$ cat src/rtl/wb_master_pkg.sv
// wb_master_pkg
// Shared definitions for the single-outstanding Wishbone classic master:
// controller state encoding, default bus geometry and timeout, and the
// command record (we/sel/adr/dat) at the default bus widths.
// No ports (package).
package wb_master_pkg;

  localparam int unsigned WB_AW      = 32;
  localparam int unsigned WB_DW      = 32;
  localparam int unsigned WB_TIMEOUT = 255;

  typedef enum logic [1:0] {
    IDLE = 2'd0,
    BUS  = 2'd1,
    RESP = 2'd2
  } wb_state_e;

  // Command record at the default widths; other initiators can use it
  // directly when they run at the default geometry.
  typedef struct packed {
    logic                   we;
    logic [WB_DW/8-1:0]     sel;
    logic [WB_AW-1:0]       adr;
    logic [WB_DW-1:0]       dat;
  } wb_cmd_t;

endpackage

$ cat src/rtl/wb_timeout_ctr.sv
// wb_timeout_ctr
// Saturating cycle counter for bus-cycle timeouts.
// Ports:
//   clk    in  rising-edge clock
//   rst_n  in  asynchronous active-low reset
//   clr    in  restart counting from zero (wins over en)
//   en     in  count one more cycle (saturates at all-ones)
//   expire out registered; high while the count equals LIMIT-1.
//              Never asserts when LIMIT is 0 (timeout disabled).
module wb_timeout_ctr #(
  parameter int unsigned LIMIT = 255
) (
  input  logic clk,
  input  logic rst_n,
  input  logic clr,
  input  logic en,
  output logic expire
);

  // A zero LIMIT still needs a legal 1-bit counter.
  localparam int unsigned CW = (LIMIT > 32'd0) ? $clog2(LIMIT + 32'd1) : 1;

  logic [CW-1:0] count_r;
  logic [CW-1:0] count_s;
  logic          expire_r;
  logic          expire_s;

  // Next count and the expire flag it implies, so expire comes from a flop.
  always_comb begin
    count_s  = count_r;
    expire_s = 1'b0;
    if (clr) begin
      count_s = {CW{1'b0}};
    end else if (en && (count_r != {CW{1'b1}})) begin
      count_s = count_r + CW'(1'b1);
    end else begin
      count_s = count_r;
    end
    expire_s = (LIMIT != 32'd0) && (count_s == CW'(LIMIT - 32'd1));
  end

  // Counter and expire registers.
  always_ff @(posedge clk or negedge rst_n) begin
    if (!rst_n) begin
      count_r  <= {CW{1'b0}};
      expire_r <= 1'b0;
    end else begin
      count_r  <= count_s;
      expire_r <= expire_s;
    end
  end

  assign expire = expire_r;

endmodule

$ cat src/rtl/wb_master_seq.sv
// wb_master_seq
// Single-outstanding Wishbone classic master. Accepts one command on a
// valid/ready stream, runs one bus cycle, and returns read data or a timeout
// error on a valid/ready response stream. All outputs come from flops.
// DW must be a multiple of 8.
// Ports:
//   wb_clk_i, wb_rst_ni            clock, async active-low reset
//   cmd_valid_i/cmd_ready_o         command handshake
//   cmd_we_i/sel_i/adr_i/dat_i      command fields
//   rsp_valid_o/rsp_ready_i         response handshake
//   rsp_dat_o, rsp_err_o            read data (0 for writes/errors), timeout flag
//   wbm_cyc_o/stb_o/we_o/sel_o/adr_o/dat_o  Wishbone master outputs
//   wbm_ack_i, wbm_dat_i            Wishbone slave acknowledge and read data
module wb_master_seq
  import wb_master_pkg::*;
#(
  parameter int unsigned AW      = WB_AW,
  parameter int unsigned DW      = WB_DW,
  parameter int unsigned TIMEOUT = WB_TIMEOUT
) (
  input  logic            wb_clk_i,
  input  logic            wb_rst_ni,
  input  logic            cmd_valid_i,
  output logic            cmd_ready_o,
  input  logic            cmd_we_i,
  input  logic [DW/8-1:0] cmd_sel_i,
  input  logic [AW-1:0]   cmd_adr_i,
  input  logic [DW-1:0]   cmd_dat_i,
  output logic            rsp_valid_o,
  input  logic            rsp_ready_i,
  output logic [DW-1:0]   rsp_dat_o,
  output logic            rsp_err_o,
  output logic            wbm_cyc_o,
  output logic            wbm_stb_o,
  output logic            wbm_we_o,
  output logic [DW/8-1:0] wbm_sel_o,
  output logic [AW-1:0]   wbm_adr_o,
  output logic [DW-1:0]   wbm_dat_o,
  input  logic            wbm_ack_i,
  input  logic [DW-1:0]   wbm_dat_i
);

  localparam int unsigned SW    = DW / 8;
  localparam int unsigned CMD_W = 1 + SW + AW + DW;

  // Same shape as wb_cmd_t, sized by this instance's parameters.
  typedef struct packed {
    logic          we;
    logic [SW-1:0] sel;
    logic [AW-1:0] adr;
    logic [DW-1:0] dat;
  } cmd_t;

  wb_state_e     state_r;
  wb_state_e     state_s;
  cmd_t          cmd_r;
  cmd_t          cmd_s;
  logic [DW-1:0] rsp_dat_r;
  logic [DW-1:0] rsp_dat_s;
  logic          rsp_err_r;
  logic          rsp_err_s;
  logic          cyc_r;
  logic          cyc_s;
  logic          cmd_ready_r;
  logic          cmd_ready_s;
  logic          rsp_valid_r;
  logic          rsp_valid_s;
  logic          ctr_clr_s;
  logic          ctr_en_s;
  logic          ctr_expire_s;

  wb_timeout_ctr #(
    .LIMIT (TIMEOUT)
  ) u_timeout_ctr (
    .clk    (wb_clk_i),
    .rst_n  (wb_rst_ni),
    .clr    (ctr_clr_s),
    .en     (ctr_en_s),
    .expire (ctr_expire_s)
  );

  // Next-state logic; the handshake outputs are decoded from the next state
  // so they can be registered without adding a cycle of latency.
  always_comb begin
    state_s   = state_r;
    cmd_s     = cmd_r;
    rsp_dat_s = rsp_dat_r;
    rsp_err_s = rsp_err_r;
    ctr_clr_s = 1'b0;
    ctr_en_s  = 1'b0;
    case (state_r)
      IDLE: begin
        if (cmd_valid_i && cmd_ready_r) begin
          cmd_s.we  = cmd_we_i;
          cmd_s.sel = cmd_sel_i;
          cmd_s.adr = cmd_adr_i;
          cmd_s.dat = cmd_dat_i;
          ctr_clr_s = 1'b1;
          state_s   = BUS;
        end else begin
          state_s = IDLE;
        end
      end
      BUS: begin
        // Ack beats an expiring counter in the same cycle.
        if (wbm_ack_i) begin
          rsp_dat_s = cmd_r.we ? {DW{1'b0}} : wbm_dat_i;
          rsp_err_s = 1'b0;
          state_s   = RESP;
        end else if (ctr_expire_s) begin
          rsp_dat_s = {DW{1'b0}};
          rsp_err_s = 1'b1;
          state_s   = RESP;
        end else begin
          ctr_en_s = 1'b1;
          state_s  = BUS;
        end
      end
      RESP: begin
        if (rsp_ready_i && rsp_valid_r) begin
          rsp_dat_s = {DW{1'b0}};
          rsp_err_s = 1'b0;
          state_s   = IDLE;
        end else begin
          state_s = RESP;
        end
      end
      default: begin
        state_s = IDLE;
      end
    endcase
    cyc_s       = (state_s == BUS);
    cmd_ready_s = (state_s == IDLE);
    rsp_valid_s = (state_s == RESP);
  end

  // State, command and response registers.
  always_ff @(posedge wb_clk_i or negedge wb_rst_ni) begin
    if (!wb_rst_ni) begin
      state_r     <= IDLE;
      cmd_r       <= cmd_t'({CMD_W{1'b0}});
      rsp_dat_r   <= {DW{1'b0}};
      rsp_err_r   <= 1'b0;
      cyc_r       <= 1'b0;
      cmd_ready_r <= 1'b1;
      rsp_valid_r <= 1'b0;
    end else begin
      state_r     <= state_s;
      cmd_r       <= cmd_s;
      rsp_dat_r   <= rsp_dat_s;
      rsp_err_r   <= rsp_err_s;
      cyc_r       <= cyc_s;
      cmd_ready_r <= cmd_ready_s;
      rsp_valid_r <= rsp_valid_s;
    end
  end

  assign cmd_ready_o = cmd_ready_r;
  assign rsp_valid_o = rsp_valid_r;
  assign rsp_dat_o   = rsp_dat_r;
  assign rsp_err_o   = rsp_err_r;
  assign wbm_cyc_o   = cyc_r;
  assign wbm_stb_o   = cyc_r;
  assign wbm_we_o    = cmd_r.we;
  assign wbm_sel_o   = cmd_r.sel;
  assign wbm_adr_o   = cmd_r.adr;
  assign wbm_dat_o   = cmd_r.dat;

endmodule

$ cat config.mk
export PLATFORM = asap7
export DESIGN_NAME = wb_master_seq
export DESIGN_NICKNAME = d
export VERILOG_FILES = /design/src/rtl/wb_master_pkg.sv /design/src/rtl/wb_timeout_ctr.sv /design/src/rtl/wb_master_seq.sv
export SDC_FILE = /design/constraint.sdc
export NUM_CORES = 1
export LEC_CHECK = 0
export BUFFER_PORTS_ARGS = -buffer_cell BUFx2_ASAP7_75t_R
export CELL_PAD_IN_SITES_DETAIL_PLACEMENT = 0
export CELL_PAD_IN_SITES_GLOBAL_PLACEMENT = 1
export CORE_MARGIN = 1.5
export CORE_UTILIZATION = 39
export CORNER = BC
export DETAILED_ROUTE_END_ITERATION = 10
export GPL_TIMING_DRIVEN = 0
export MAX_ROUTING_LAYER = M5
export PLACE_DENSITY = 0.89
export SKIP_LAST_GASP = 1
export SYNTH_ARGS = -nofsm -noshare
export SYNTH_HDL_FRONTEND = slang
export SYNTH_SLANG_ARGS = --single-unit
$ cat constraint.sdc
# times in ps, capacitances in fF
create_clock -name wb_clk_i -period 270 [get_ports wb_clk_i]
set_clock_uncertainty 15 [all_clocks]
set_input_delay 27 -clock wb_clk_i [delete_from_list [all_inputs] [get_ports wb_clk_i]]
set_output_delay 27 -clock wb_clk_i [all_outputs]
set_load 1 [all_outputs]
==> out/qor.yml, run 1 <==
cells_and_area:
  final_common_cell: "BUFx2"
  area.growth.synth_to_final_pct: 73.0
  final_cell_count_no_fill: 1272
  nNetsFinal: 1265
  seq_area_um2: 43.2
  final_cell_mix: "BUFx2, INVx1, DFFASRHQNx1, TIEHIx1, AO21x1"
  layout-drive-gt1-share_pct: 57.3
  antennaDiodeCount: 0
  multi_input_area_um2: 22.2
  nFillCells: 933
clocking:
  clk_pin_slew_worst_paths_ps: 10
  numClockSinks: 114
  cts_buffers: 17
  cts-htree-levels: 4
  cts_tree: "built"
  insertion_delay_ps: 60
  clock_path_buffers: 2
  clockRootBuffer: "BUFx4"
critical_path:
  path_cells: "OR3x1, OR5x1, OR4x1, NAND2x1, AND5x1, AND4x2"
  max_stage_delay_ps: 54
  crit_fanout: 5
  cp.required_ps: 301
  cp.arrival_ps: 290
  start_kind: "flip-flop"
  endpoint_kind: "flip-flop"
  critical_path_class: "flip-flop to flip-flop"
  cpMaxStageDelayCell: "DFFASRHQNx1"
global_routing:
  grt_use_total_pct: 11.6
  grt_max_degree: 57
  grt_overflow: 0
  grt_pass1_wl_um: 3210
  grt_pass1_vias: 6262
drt:
  vias_per_cell: 5.65
  drc: 0
  wl_per_cell_um: 1.73
  wl_um: 2200
  vias: 7193
  route.m4.wl_um: 246
  wl_m2_um: 784
  drt_first_pass_iters: 3
  dr.max_layer_used: "M5"
  drt-initial-drc-count: 120
  wl_m3_um: 1040
  ant_nets: 0
placement:
  dp_cells: 927
  gp_congestion: 0.613
  io_buffers: 211
  dp_hpwl_um: 1400
floorplanning:
  die_area_um2: 276
  initial_utilization_pct: 39.4
  die_width_um: 16.6
  core_um2: 184
  rows: 50
  die_h_um: 16.6
  ios: 212
power:
  peakVddDrop_mv: 7.20
  p_per_area_mw_per_mm2: 27100
  p_leak_nw: 64.7
yosys:
  synth_seq_cells: 114
  synthDistinctLibCells: 22
  async_flop_share_pct: 100
  ys_seq_area_share_pct: 59.7
  syn_inst: 501
  ys.flop_type: "DFFASRHQNx1"
  synth_area_um2: 72.4
  ys_warn_count: 1
  postSynthAreaPerCell_um2: 0.144
timing:
  final-hold-violation-count: 0
  relSlewSlack_pct: 65.7
  setup-tns-final_ps: 0
  slew_violations: 0
  setup_violations: 0
  rsz0062_at_grt: "false"
  fin_crit_sh_pct: 95.8
  fin_crit_ps: 259
  worst_slew_pin_slew_ps: 110
  max_freq_mhz: 3870
worst_hold_path:
  hold_path_class: "primary input to flip-flop"
run:
  max-cap-violations: 0
outcome:
  status: "finished clean"
==> kinds of logic after synthesis <==
logic type / Yosys count / share of synthesized area, %
AO/OA/AOI/OAI: 117 / 14.6
XOR/XNOR: 2 / 0.443
buffers and inverters: 140 / 9.51
flip-flops: 114 / 59.7
other: 1 / 0.0604
AND/OR/NAND/NOR: 127 / 15.6
==> metrics by stage <==
stage	area, um2	hold WS (ps)	setup slack, ps	utilization (%)	total power [mW]
finish	125	2.45	11.4	68.1	3.39
global route	125	-0.0308	5.28	68.1	3.51
CTS	117	-25.6	11.8	63.5	3.32
detailed placement	96.3	18.9	14.3	52.4	2.34
global placement	95.6	27.1	13.9	52.0	2.33
floorplan	77.3	-13.8	24.4	-	1.88
==> flip-flops by register name, summed over array words and instances (netlist names), 4 cells and up <==
register               cells
wbm_adr_o                 32
u_timeout_ctr.count_r      8
wbm_dat_o                 32
wbm_sel_o                  4
rsp_dat_o                 32
==> power breakdown <==
part / switching (mW) / internal [mW]
registers: 0.0970 / 0.975
logic: 0.681 / 0.760
clock network: 0.274 / 0.607
==> routing by layer <==
metal	vias up	track usage (%)
M4	142	3.56
M5	0	4.16
M2	3779	20.1
M6	0	-
M7	-	-
M3	516	16.3
M1	2756	-
==> path summary, 6_finish.rpt <==
check                      cells after the start                startpoint  slack, ps                        to
max in group asynchronous                      7                 wb_rst_ni        113  u_timeout_ctr.count_r[2]
setup reg to reg                               6  u_timeout_ctr.count_r[0]         11      u_timeout_ctr.expire
min in group asynchronous                      5                 wb_rst_ni          9             rsp_dat_o[19]
hold reg to reg                                1  u_timeout_ctr.count_r[7]         27  u_timeout_ctr.count_r[7]
hold / removal                                 5              cmd_sel_i[2]          2              wbm_sel_o[2]
setup / recovery                               6  u_timeout_ctr.count_r[0]         11      u_timeout_ctr.expire
==> synth_stat cells, types with 3 or more instances <==
master,number,area [um2]
OR3x1,3,0.262
NOR2x1,3,0.262
AO21x1,103,9.01
DFFASRHQNx1,114,43.2
AND3x1,33,2.89
OA21x2,5,0.510
AND2x2,70,6.12
OA211x2,5,0.583
OR4x1,4,0.408
INVx1,114,4.99
OR2x2,5,0.437
NAND2x1,4,0.350
BUFx2,26,1.90
==> worst max-delay path: cells and delay by family, from the launching register on <==
| kind | cells | cell delay, ps |
|---|---|---|
| AND/OR/NAND/NOR | 6 | 174 |
| flip-flops | 1 | 54 |
==> final cells by class <==
class / count / share of cell area (%)
Sequential cell: 114 / 34.5
Timing Repair Buffer: 526 / 31.0
Multi-Input combinational cell: 246 / 17.8
Clock buffer: 29 / 4.66
Inverter: 114 / 3.98
Tie cell: 114 / 3.98
Tap cell: 100 / 2.33
Buffer: 26 / 1.51
Clock inverter: 3 / 0.210
==> repair_timing <==
item	in CTS	in global routing
hold buffers	195	118
hold endpoints to repair	164	45
resized for setup	0	0
setup buffers	0	0
Power figures use the tool's default switching activity.
==> run 2: changes to the inputs <==
--- a/config.mk
+++ b/config.mk
@@ -9,12 +9,13 @@
 export CELL_PAD_IN_SITES_DETAIL_PLACEMENT = 0
 export CELL_PAD_IN_SITES_GLOBAL_PLACEMENT = 1
 export CORE_MARGIN = 1.5
-export CORE_UTILIZATION = 39
+export CORE_UTILIZATION = 40
 export CORNER = BC
+export CTS_BUF_LIST = BUFx4_ASAP7_75t_R
 export DETAILED_ROUTE_END_ITERATION = 10
 export GPL_TIMING_DRIVEN = 0
 export MAX_ROUTING_LAYER = M5
-export PLACE_DENSITY = 0.89
+export PLACE_DENSITY = 0.9
 export SKIP_LAST_GASP = 1
 export SYNTH_ARGS = -nofsm -noshare
 export SYNTH_HDL_FRONTEND = slang
==> run 2 against run 1 <==
Net effect: non-clock buffer count shrank 86; sequential share of layout area grew 2.9 points; sequential power is essentially flat; critical endpoint unchanged; count of clock-buffer cells in the layout shrank 11; wire length shrank 6.7%; largest power group unchanged; power shrank 16%; critical path type unchanged; clock power shrank 52%; global-route usage grew 0.20 points; combinational power shrank 7%.
==> out/qor.yml, run 2 (synthesis results as in run 1) <==
drt:
  ant_nets: 0  # unchanged
  drt-initial-drc-count: 136  # +13%
  vias: 6675  # -7.2%
  vias_per_cell: 5.64  # -0.30%
  drc: 0  # unchanged
  wl_per_cell_um: 1.73  # +0.25%
  drt_first_pass_iters: 3  # unchanged
  wl_um: 2050  # -6.7%
clocking:
  cts_buffers: 17  # unchanged
  clock_path_buffers: 2  # unchanged
  clockRootBuffer: "BUFx4"
  insertion_delay_ps: 53  # -6 ps
  numClockSinks: 114  # unchanged
  cts_tree: "built"
  clk_pin_slew_worst_paths_ps: 16  # +6 ps
  cts-htree-levels: 4  # unchanged
timing:
  setup_violations: 0  # unchanged
  fin_crit_sh_pct: 95.8  # about the same
  fin_crit_ps: 259  # +0.221 ps
  max_freq_mhz: 3860  # about the same
  relSlewSlack_pct: 65.8  # +0.11 points
  setup-tns-final_ps: 0  # unchanged
  slew_violations: 0  # unchanged
  hold_ws_ps: 3.50  # +1.05 ps
  rsz0062_at_grt: "false"
  final-hold-violation-count: 0  # unchanged
  worst_slew_pin_slew_ps: 110  # -0.356 ps
  fin_ws_ps: 11.2  # -0.221 ps
power:
  swShare_pct: 35.0  # +4.0 points
  p_leak_nw: 55.5  # -14%
  p_total_mw: 2.84  # -16%
  clkPwrFrac_pct: 15.0  # -11 points
  p_int_mw: 1.84  # -21%
  power_frac_seq_pct: 37.6  # +6.0 points
  p_per_area_mw_per_mm2: 24600  # -9.5%
  comb_power_share_pct: 47.4  # +4.9 points
  power.switching_mw: 0.993  # -5.6%
  peakVddDrop_mv: 5.81  # -19%
critical_path:
  cp.arrival_ps: 284  # -6 ps
  crit_fanout: 5  # unchanged
  endpoint_kind: "flip-flop"
  cpMaxStageDelayCell: "DFFASRHQNx1"
  worst-r2r-setup-slack_ps: 11  # about the same
  path_cells: "OR3x1, OR5x1, OR4x1, NAND2x1, AND5x1, AND4x2"
  cp.required_ps: 296  # -6 ps
  max_stage_delay_ps: 55  # about the same
  critical_path_class: "flip-flop to flip-flop"
  start_kind: "flip-flop"
cells_and_area:
  layout-drive-gt1-share_pct: 54.0  # -3.4 points
  final_cell_mix: "BUFx2, INVx1, DFFASRHQNx1, TIEHIx1, AO21x1"
  area.growth.synth_to_final_pct: 59.6
  antennaDiodeCount: 0  # unchanged
  multi_input_area_um2: 22.2  # unchanged
  finalCoreUtilization_pct: 65.2  # -2.9 points
  final_cell_count_no_fill: 1184  # -6.9%
  nFillCells: 906  # -2.9%
  seq_area_um2: 43.2  # unchanged
  final_common_cell: "BUFx2"
  nNetsFinal: 1179  # -6.8%
  postLayoutCellArea_um2: 116  # -7.7%
global_routing:
  grt_use_total_pct: 11.8  # +0.20 points
  grt.busiest_layer: "M2"
  use_m3_pct: 17.6  # +1.3 points
  grt_pass1_vias: 6317  # +0.88%
  grt_pass1_wl_um: 3120  # -3.0%
  grt_max_degree: 50  # -12%
  use_m4_pct: 4.31  # +0.75 points
  use_m2_pct: 19.5  # -0.59 points
  grt_overflow: 0  # unchanged
floorplanning:
  die_area_um2: 271  # -2.1%
  core_um2: 177  # -3.6%
  ios: 212  # unchanged
  die_width_um: 16.4  # -1.0%
  rows: 49  # -2.0%
  initial_utilization_pct: 40.8  # +1.5 points
  die_h_um: 16.4  # -1.0%
placement:
  dpl-instance-area_um2: 96.2  # about the same
  pre_cts_slack_ps: 15.3  # +1.04 ps
  dp_cells: 925  # -0.22%
  io_buffers: 211  # unchanged
  gp_congestion: 0.628  # +2.5%
  dp_hpwl_um: 1360  # -3.3%
run:
  max-cap-violations: 0  # unchanged
outcome:
  status: "finished clean"
worst_hold_path:
  hold_path_class: "primary input to flip-flop"
run 2: power groups by stage:
stage / sequential, mW / combinational, mW / clock (mW)
2_1_floorplan: 1.07 / 0.806 / 0
3_3_place_gp: 1.08 / 1.25 / 0
3_5_place_dp: 1.08 / 1.25 / 0
4_1_cts: 1.07 / 1.33 / 0.434
5_1_grt: 1.08 / 1.42 / 0.454
6_report: 1.07 / 1.34 / 0.426
run 2: layer usage:
metal	wire, um	share of wire [%]
M3	944	46
M7	0	0
M6	0	0
M4	279	14
M2	698	34
M5	129	6.3
run 2: path summary, 6_finish.rpt:
check,from,to,cells after the start
min,wbm_dat_i[24],rsp_dat_o[24],5
max,u_timeout_ctr.count_r[0],u_timeout_ctr.expire,6
min reg2reg,u_timeout_ctr.count_r[7],u_timeout_ctr.count_r[7],1
min in group asynchronous,wb_rst_ni,rsp_dat_o[12],5
max reg2reg,u_timeout_ctr.count_r[0],u_timeout_ctr.expire,6
max in group asynchronous,wb_rst_ni,wbm_adr_o[6],5
run 2: what timing repair did:
action	4_1_cts	5_1_grt
setup buffers	0	0
resized for setup	0	0
hold buffers	193	34
endpoints found under the hold margin	135	24
run 2: worst max-delay path: cells and delay by family, from the launching register on:
kind             cells  cell delay (ps)
DFF                  1               55
and+or+nand+nor      6              175
run 2: area by class of cell:
cell class	instances	area share, %
Tie cell	114	4.32
Timing Repair Buffer	440	28.2
Tap cell	98	2.47
Clock buffer	18	1.59
Buffer	26	1.64
Sequential cell	114	37.4
Clock inverter	14	0.795
Inverter	114	4.32
Multi-Input combinational cell	246	19.2
